### config.mk
export PLATFORM = asap7
export DESIGN_NAME = load_hazard_ctrl
export DESIGN_NICKNAME = d
export VERILOG_FILES = /design/src/rtl/hazard_pkg.sv /design/src/rtl/load_scoreboard.sv /design/src/rtl/load_hazard_ctrl.sv
export SDC_FILE = /design/constraint.sdc
export NUM_CORES = 1
export LEC_CHECK = 0
export ABC_AREA = 1
export BUFFER_PORTS_ARGS = -buffer_cell BUFx2_ASAP7_75t_R
export CAP_MARGIN = 25
export CELL_PAD_IN_SITES_DETAIL_PLACEMENT = 1
export CELL_PAD_IN_SITES_GLOBAL_PLACEMENT = 2
export CORE_MARGIN = 1.2
export CORE_UTILIZATION = 37
export CORNER = BC
export CTS_BUF_LIST = BUFx4_ASAP7_75t_R BUFx8_ASAP7_75t_R BUFx16f_ASAP7_75t_R
export DETAILED_ROUTE_END_ITERATION = 8
export PLACE_DENSITY_LB_ADDON = 0.1
export SKIP_LAST_GASP = 1
export SYNTH_ARGS = -nofsm -noshare
export SYNTH_HDL_FRONTEND = slang
export SYNTH_SLANG_ARGS = --single-unit
### constraint.sdc
# times in ps, capacitances in fF
create_clock -name clk -period 282 [get_ports clk]
set_input_delay 0 -clock clk [delete_from_list [all_inputs] [get_ports clk]]
set_output_delay 0 -clock clk [all_outputs]
set_load 3 [all_outputs]
### src/rtl/hazard_pkg.sv
// hazard_pkg: shared types and constants for the load-use hazard controller.
package hazard_pkg;
    localparam int REG_ADDR_W_DEF = 5;
    localparam logic [REG_ADDR_W_DEF-1:0] REG_ZERO = '0;
    typedef struct packed {
        logic valid;
        logic [REG_ADDR_W_DEF-1:0] rd;
    } sb_entry_t;
endpackage

### src/rtl/load_scoreboard.sv
// load_scoreboard: shift register of in-flight load destinations; slot 0 is EX.
// hit reports any valid slot whose rd matches a used ID source.
module load_scoreboard
    import hazard_pkg::*;
#(
    parameter int REG_ADDR_W = REG_ADDR_W_DEF,
    parameter int LOAD_LAT   = 1
) (
    input  logic                  clk,
    input  logic                  reset,
    input  logic                  shift,
    input  logic                  push_valid,
    input  logic [REG_ADDR_W-1:0] push_rd,
    input  logic [REG_ADDR_W-1:0] rs1,
    input  logic                  use_rs1,
    input  logic [REG_ADDR_W-1:0] rs2,
    input  logic                  use_rs2,
    output logic                  hit
);
    logic [LOAD_LAT-1:0]                 valid_q, valid_d;
    logic [LOAD_LAT-1:0][REG_ADDR_W-1:0] rd_q, rd_d;

    always_comb begin
        valid_d = valid_q;
        rd_d    = rd_q;
        hit     = 1'b0;
        for (int i = 0; i < LOAD_LAT; i++)
            hit |= valid_q[i] & ((use_rs1 && rs1 == rd_q[i]) || (use_rs2 && rs2 == rd_q[i]));
        if (shift) begin
            // x0 never enters, so it can never stall a reader
            valid_d[0] = push_valid && push_rd != REG_ADDR_W'(REG_ZERO);
            rd_d[0]    = push_rd;
            for (int i = 1; i < LOAD_LAT; i++) begin
                valid_d[i] = valid_q[i-1];
                rd_d[i]    = rd_q[i-1];
            end
        end
    end

    always_ff @(posedge clk or posedge reset) begin
        if (reset) begin
            valid_q <= '0;
            rd_q    <= '0;
        end else begin
            valid_q <= valid_d;
            rd_q    <= rd_d;
        end
    end
endmodule

### src/rtl/load_hazard_ctrl.sv
// load_hazard_ctrl: load-use stall, memory freeze and redirect flush control
// for PC, IF/ID and ID/EX, plus a saturating hazard-stall counter.
module load_hazard_ctrl
    import hazard_pkg::*;
#(
    parameter int REG_ADDR_W = REG_ADDR_W_DEF,
    parameter int LOAD_LAT   = 1,
    parameter int CNT_W      = 16
) (
    input  logic                  clk,
    input  logic                  reset,
    input  logic                  ID_Valid,
    input  logic [REG_ADDR_W-1:0] ID_Rs1,
    input  logic [REG_ADDR_W-1:0] ID_Rs2,
    input  logic                  ID_UsesRs1,
    input  logic                  ID_UsesRs2,
    input  logic                  ID_MemRead,
    input  logic [REG_ADDR_W-1:0] ID_Rd,
    input  logic                  Mem_Stall,
    input  logic                  Redirect,
    output logic                  PC_WriteEn,
    output logic                  IFID_WriteEn,
    output logic                  IFID_Flush,
    output logic                  IDEX_Flush,
    output logic [CNT_W-1:0]      Stall_Cycles
);
    logic             hit, hz;
    logic [CNT_W-1:0] stall_cycles_q, stall_cycles_d;

    assign hz = ID_Valid & hit;

    // A killed or stalled ID instruction must not enter; a bubble shifts in instead
    load_scoreboard #(.REG_ADDR_W(REG_ADDR_W), .LOAD_LAT(LOAD_LAT)) u_sb (
        .clk       (clk),
        .reset     (reset),
        .shift     (!Mem_Stall),
        .push_valid(ID_Valid & ID_MemRead & !Redirect & !hz),
        .push_rd   (ID_Rd),
        .rs1       (ID_Rs1),
        .use_rs1   (ID_UsesRs1),
        .rs2       (ID_Rs2),
        .use_rs2   (ID_UsesRs2),
        .hit       (hit)
    );

    always_comb begin
        PC_WriteEn     = 1'b1;
        IFID_WriteEn   = 1'b1;
        IFID_Flush     = 1'b0;
        IDEX_Flush     = 1'b0;
        stall_cycles_d = stall_cycles_q;
        if (Mem_Stall) begin
            PC_WriteEn   = 1'b0;
            IFID_WriteEn = 1'b0;
        end else if (Redirect) begin
            IFID_Flush = 1'b1;
            IDEX_Flush = 1'b1;
        end else if (hz) begin
            PC_WriteEn     = 1'b0;
            IFID_WriteEn   = 1'b0;
            IDEX_Flush     = 1'b1;
            stall_cycles_d = &stall_cycles_q ? stall_cycles_q : stall_cycles_q + 1'b1;
        end
    end

    always_ff @(posedge clk or posedge reset) begin
        if (reset) stall_cycles_q <= '0;
        else       stall_cycles_q <= stall_cycles_d;
    end

    assign Stall_Cycles = stall_cycles_q;
endmodule

==> results of run 1 <==
==> layer usage <==
layer | vias up | global-route usage [%] | share of wire (%)
M1 | 735 | - | -
M4 | 21 | 1.59 | 5.5
M2 | 988 | 13.1 | 44
M3 | 54 | 11.3 | 48
M7 | - | 0 | 0
M5 | 0 | 1.51 | 3.1
M6 | 0 | 0 | 0
==> synth_stat cells, drive strengths merged <==
master	number	area share, %
INV	26	4.9
TIEHI	1	0.16
AND2	4	1.3
AO21	8	2.6
XOR2	19	11
OA21	2	0.76
DFFASRHQN	22	31
OAI21	17	7.4
NAND3	17	11
OAI22	1	0.54
NAND2	32	13
NOR2	24	8.4
BUF	7	4.1
AOI21	3	1.3
NOR3	3	1.8
OR5	1	0.43
OR3	1	0.32
AND3	1	0.32
==> worst max-delay path by stage <==
| stage | from | to | depth (start not counted) |
|---|---|---|---|
| after detailed placement | Stall_Cycles[0]$_DFFE_PP0P_ | Stall_Cycles[4]$_DFFE_PP0P_ | 10 |
| final | u_sb.rd_q[4]$_DFFE_PP0N_ | PC_WriteEn | 7 |
| after CTS | u_sb.rd_q[0]$_DFFE_PP0N_ | PC_WriteEn | 7 |
| after floorplan | Stall_Cycles[0]$_DFFE_PP0P_ | Stall_Cycles[9]$_DFFE_PP0P_ | 10 |
| after global routing | u_sb.rd_q[0]$_DFFE_PP0N_ | PC_WriteEn | 7 |
| after global placement | Stall_Cycles[0]$_DFFE_PP0P_ | Stall_Cycles[9]$_DFFE_PP0P_ | 10 |
==> sequential cells by signal, summed over array words and instances (netlist names) <==
register / cells
Stall_Cycles: 16
u_sb.rd_q: 5
u_sb.valid_q: 1
==> area by class of cell <==
| type | instances | share of cell area, % |
|---|---|---|
| clock buffer | 3 | 0.903 |
| clock inverter | 1 | 0.215 |
| sequential | 22 | 24.6 |
| timing repair buffer | 66 | 14.7 |
| tie | 22 | 2.84 |
| tap | 62 | 5.33 |
| inverter | 26 | 3.87 |
| multi-input combinational | 133 | 47.6 |
==> tightest hold or removal path, delay by kind of cell <==
| family | cells | cell delay, ps |
|---|---|---|
| simple gates | 3 | 42 |
| buf+inv | 1 | 13 |
==> stage by stage <==
step	worst slack [ps]	total power [mW]	instance area (µm²)	util, %
final	38.2	0.210	33.9	47.8
after global routing	25.6	0.219	33.9	47.8
after CTS	32.6	0.212	33.9	47.8
after detailed placement	43.3	0.136	32.0	45.1
after global placement	46.3	0.136	32.0	45.1
after floorplan	69.7	0.126	27.8	-
==> kinds of logic after synthesis <==
kind of cell	synth area share, %
AOI/OAI and AO/OA	12.6
xor gates and xnor gates	11.3
DFF	31.0
and+or+nand+nor	36.0
buffers and inverters	8.99
other	0.162
==> report_power, final <==
group	switching [mW]	internal [mW]
sequential	0.00409	0.0753
clock	0.0409	0.0277
combinational	0.0318	0.0301
total	0.0768	0.133
==> flow_metrics.env, run 1 <==
export IMPL_p_leak_nw=18.0
export IMPL_rsz0062_at_grt="false"
export IMPL_crit_chain="XOR2x2, NAND2x1, NOR3x1, OAI21x1, NOR2x2, NOR2x1, BUFx2"
export IMPL_dpl_hpwl_um=421
export IMPL_place_inst=310
export IMPL_vias=1798
export IMPL_drt_first_iter_violations=22
export IMPL_min_period_ps=244
export IMPL_vdd_ir_drop_max_v=0.00181
export IMPL_die_h_um=10.9
export IMPL_fin_cells=335
export IMPL_crit_buf_inv=1
export IMPL_finalSetupViolCount=0
export IMPL_arrival_ps=244
export IMPL_reg2reg_depth=10
export IMPL_powerDensity_nw_per_um2=6190
export IMPL_layout_commonest_cell="BUFx2"
export IMPL_wl_m2_um=236
export IMPL_hold_ws_ps=2.13
export IMPL_postRouteAntennaNets=0
export IMPL_hold_path_end="Stall_Cycles[14]$_DFFE_PP0P_"
export IMPL_end_kind="output port"
export IMPL_viasPerCell=5.37
export IMPL_grt_start_max_net_pins=23
export IMPL_final_nets=297
export IMPL_required_ps=282
export IMPL_relSlewSlack_pct=55.9
export IMPL_crit_path_top_delay_cell="DFFASRHQNx1"
export IMPL_final_period_utilization_pct=86.5
export IMPL_grt_usage_pct=5.67
export IMPL_io_pins=43
export IMPL_cts_path_max_buffers=2
export IMPL_crit_path_max_fanout=17
export IMPL_r2r_end="Stall_Cycles[7]$_DFFE_PP0P_"
export IMPL_layout_common_cells="63 x BUFx2, 23 x INVx1, 22 x DFFASRHQNx1, 22 x TIEHIx1"
export IMPL_area_sequential_um2=8.34
export IMPL_fin_tns_setup_ps=0
export IMPL_cts_sinks=22
export IMPL_tritoncts="done"
export IMPL_grt_pass1_vias=1829
export IMPL_grt_pass1_wl_um=890
export IMPL_worst_slew_pin_slew_ps=141
export IMPL_clock_skew_final_ps=2.35
export IMPL_avgRoutedWirePerCell_um=1.62
export IMPL_hold_buffers=21
export IMPL_synth_cells=189
export IMPL_clock_fmax_ghz=4.10
export IMPL_slew_viol_final=0
export IMPL_criticalPathCategory="register to output port"
export IMPL_multi_input_area_um2=16.1
export IMPL_wl_m3_um=258
export IMPL_synthToLayoutAreaGrowth_pct=25.9
export IMPL_firstDrtPassIters=2
export IMPL_start_kind="register"
export IMPL_crit_path_max_incr_delay_ps=53
export IMPL_die_area_um2=119
export IMPL_io_buffers=42
export IMPL_crit_family="simple AND/OR/NAND/NOR gates"
export IMPL_cts_max_level=1
export IMPL_syn_area_per_cell_um2=0.142
export IMPL_rows=31
export IMPL_cts_buffers=3
export IMPL_route_detailed_drc=0
export IMPL_globalplace_congestion=0.530
export IMPL_reg2reg_slack_ps=39
export IMPL_syn_area_um2=26.9
export IMPL_hold_violations=0
export IMPL_clk_pin_slew_worst_paths_ps=20
export IMPL_yosys_cell_types_count=27
export IMPL_hp_class="primary input to register"
export IMPL_wirelength_um=542
export IMPL_clkLatencyLatePin_ps=40
export IMPL_nFillCells=502
export IMPL_drive_above_1_share_pct=41.4
export IMPL_cts_setup_buffers=0
export IMPL_yosysSeqAreaShare_pct=31.0
export IMPL_wl_m4_um=30
export IMPL_core_um2=71.0
export IMPL_outcome="complete, no violations"
export IMPL_yosysWarnings=1
export IMPL_min_path_cells=4
export IMPL_grt_ovfl_total=0
export IMPL_dieWidth_um=10.9
export IMPL_ys_ff_latch=22
export IMPL_min_delay_start="Redirect"
export IMPL_timing_rr_start="Stall_Cycles[0]$_DFFE_PP0P_"
export IMPL_cap_violations=0
export IMPL_n_antenna_cell=0
export IMPL_cts_root_buf="BUFx4"
export IMPL_start_util_pct=37.9
export IMPL_cts_resized=0
Note: power is estimated with default switching activity, not from simulation.
==> run 2: changes to the inputs <==
--- a/config.mk
+++ b/config.mk
@@ -10,7 +10,6 @@
 export CAP_MARGIN = 25
 export CELL_PAD_IN_SITES_DETAIL_PLACEMENT = 1
 export CELL_PAD_IN_SITES_GLOBAL_PLACEMENT = 2
-export CORE_MARGIN = 1.2
 export CORE_UTILIZATION = 37
 export CORNER = BC
 export CTS_BUF_LIST = BUFx4_ASAP7_75t_R BUFx8_ASAP7_75t_R BUFx16f_ASAP7_75t_R
==> run 2 against run 1 <==
Net effect: cell count unchanged; global-route usage increased by 0.54 points; clock-buffer cell count unchanged; wire length decreased by 2.2%; sequential cell count unchanged; sequential power is essentially flat; critical endpoint unchanged; highest routed layer unchanged.
==> flow_metrics.env, run 2 (same netlist as run 1, synthesis figures left out) <==
export IMPL_outcome="complete, no violations"
export IMPL_crit_path_max_fanout=17
export IMPL_cts_path_max_buffers=2
export IMPL_min_period_ps=246
export IMPL_required_ps=282
export IMPL_placed_area_um2=31.9
export IMPL_postRouteAntennaNets=0
export IMPL_drt_first_iter_violations=54
export IMPL_cts_root_buf="BUFx4"
export IMPL_avgRoutedWirePerCell_um=1.58
export IMPL_viasPerCell=5.36
export IMPL_p_sw_mw=0.0770
export IMPL_largest_reg_flops=16
export IMPL_n_antenna_cell=0
export IMPL_dieWidth_um=10.5
export IMPL_worst_slew_pin_slew_ps=138
export IMPL_die_h_um=10.5
export IMPL_finalSetupViolCount=0
export IMPL_clk_pin_slew_worst_paths_ps=21
export IMPL_clock_fmax_ghz=4.07
export IMPL_core_um2=71.0
export IMPL_endpoint="PC_WriteEn"
export IMPL_grt_usage_pct=6.21
export IMPL_start_util_pct=37.9
export IMPL_rsz0062_at_grt="false"
export IMPL_tritoncts="done"
export IMPL_place_inst=310
export IMPL_r2r_end="Stall_Cycles[10]$_DFFE_PP0P_"
export IMPL_die_area_um2=111
export IMPL_powerDensity_nw_per_um2=6210
export IMPL_dpl_hpwl_um=410
export IMPL_cts_sinks=22
export IMPL_slew_viol_final=0
export IMPL_hp_class="primary input to register"
export IMPL_grt_ovfl_total=0
export IMPL_grt_pass1_vias=1855
export IMPL_synthToLayoutAreaGrowth_pct=25.7
export IMPL_fin_tns_setup_ps=0
export IMPL_cts_max_level=1
export IMPL_internal_power_mw=0.133
export IMPL_relSlewSlack_pct=56.9
export IMPL_layout_common_cells="63 x BUFx2, 23 x INVx1, 22 x DFFASRHQNx1, 22 x TIEHIx1"
export IMPL_vias=1796
export IMPL_firstDrtPassIters=3
export IMPL_start_kind="register"
export IMPL_seq_power_share_pct=37.8
export IMPL_cap_violations=0
export IMPL_power_share_clock_pct=32.8
export IMPL_critPathLaunch="u_sb.rd_q[0]$_DFFE_PP0N_"
export IMPL_reg2reg_slack_ps=40
export IMPL_clock_skew_final_ps=2.49
export IMPL_cts_buffers=3
export IMPL_fin_cells=335
export IMPL_cts_setup_buffers=0
export IMPL_wirelength_um=530
export IMPL_route_detailed_drc=0
export IMPL_p_leak_nw=17.8
export IMPL_arrival_ps=246
export IMPL_criticalPathCategory="register to output port"
export IMPL_final_nets=297
export IMPL_design_area_um2=33.8
export IMPL_io_buffers=42
export IMPL_io_pins=43
export IMPL_drive_above_1_share_pct=41.4
export IMPL_final_period_utilization_pct=87.2
export IMPL_rows=31
export IMPL_end_kind="output port"
export IMPL_layout_commonest_cell="BUFx2"
export IMPL_p_comb_share_pct=29.4
export IMPL_min_path_cells=5
export IMPL_grt_start_max_net_pins=23
export IMPL_clkLatencyLatePin_ps=41
export IMPL_hold_violations=0
export IMPL_swShare_pct=36.7
export IMPL_globalplace_congestion=0.526
export IMPL_timing_rr_start="Stall_Cycles[0]$_DFFE_PP0P_"
export IMPL_reg2reg_depth=10
export IMPL_vdd_ir_drop_max_v=0.00210
export IMPL_grt_pass1_wl_um=880
export IMPL_hold_ws_ps=2.03
==> run 2: cell count changes in the layout (fill, tap and decap cells not counted) <==
cell	change
BUFx3	+1
BUFx6f	-1
==> run 2: final cells by class <==
cell class | count | area, µm²
tie cells | 22 | 0.962
well taps | 62 | 1.81
repair buffers | 66 | 4.91
fillers | 500 | 37.1
clock buffers | 3 | 0.306
flip-flops and latches | 22 | 8.34
multi-input cells | 133 | 16.1
inverters | 26 | 1.31
clock inverters | 1 | 0.0729
==> run 2: critical path, cell delays in order (launching register included) <==
cell and delay (ps):
DFFASRHQNx1 53, XOR2x2 26, NAND2x1 12, NOR3x1 16, OAI21x1 19, NOR2x2 38
NOR2x1 18, BUFx2 21
==> run 2: layer usage <==
layer	wire (µm)	track usage (%)	part of all wire, %
M7	0	0	0
M5	12	1.72	2.3
M6	0	0	0
M4	26	1.51	4.9
M2	221	13.7	42
M3	270	13.0	51
==> run 2: what timing repair did <==
action,4_1_cts,5_1_grt
endpoints found under the hold margin,28,0
hold buffers,21,0
resized for setup,0,0
==> run 2: power by group through the flow <==
stage	logic, mW	clock network, mW	registers, mW
after floorplan	0.0450	0	0.0814
after global placement	0.0545	0	0.0818
after detailed placement	0.0546	0	0.0819
after CTS	0.0620	0.0706	0.0796
after global routing	0.0647	0.0739	0.0797
final	0.0617	0.0689	0.0795
==> run 2: worst min-delay path by stage <==
stage / from / end / slack (ps)
6_report: Redirect / u_sb.valid_q$_DFFE_PP0N_ / 2
5_1_grt: Redirect / u_sb.valid_q$_DFFE_PP0N_ / 4
4_1_cts: Redirect / u_sb.valid_q$_DFFE_PP0N_ / 0.9
3_5_place_dp: ID_Rd[1] / u_sb.rd_q[1]$_DFFE_PP0N_ / 15
3_3_place_gp: ID_Rd[1] / u_sb.rd_q[1]$_DFFE_PP0N_ / 15
2_1_floorplan: ID_Rd[3] / u_sb.rd_q[3]$_DFFE_PP0N_ / 2
==> run 2: per-stage QoR <==
step | setup WS, ps | utilization [%] | total power, mW
2_1_floorplan | 69.7 | - | 0.126
3_3_place_gp | 45.7 | 45.0 | 0.136
3_5_place_dp | 42.9 | 45.0 | 0.136
4_1_cts | 31.4 | 47.7 | 0.212
5_1_grt | 25.5 | 47.7 | 0.218
6_report | 36.2 | 47.7 | 0.210
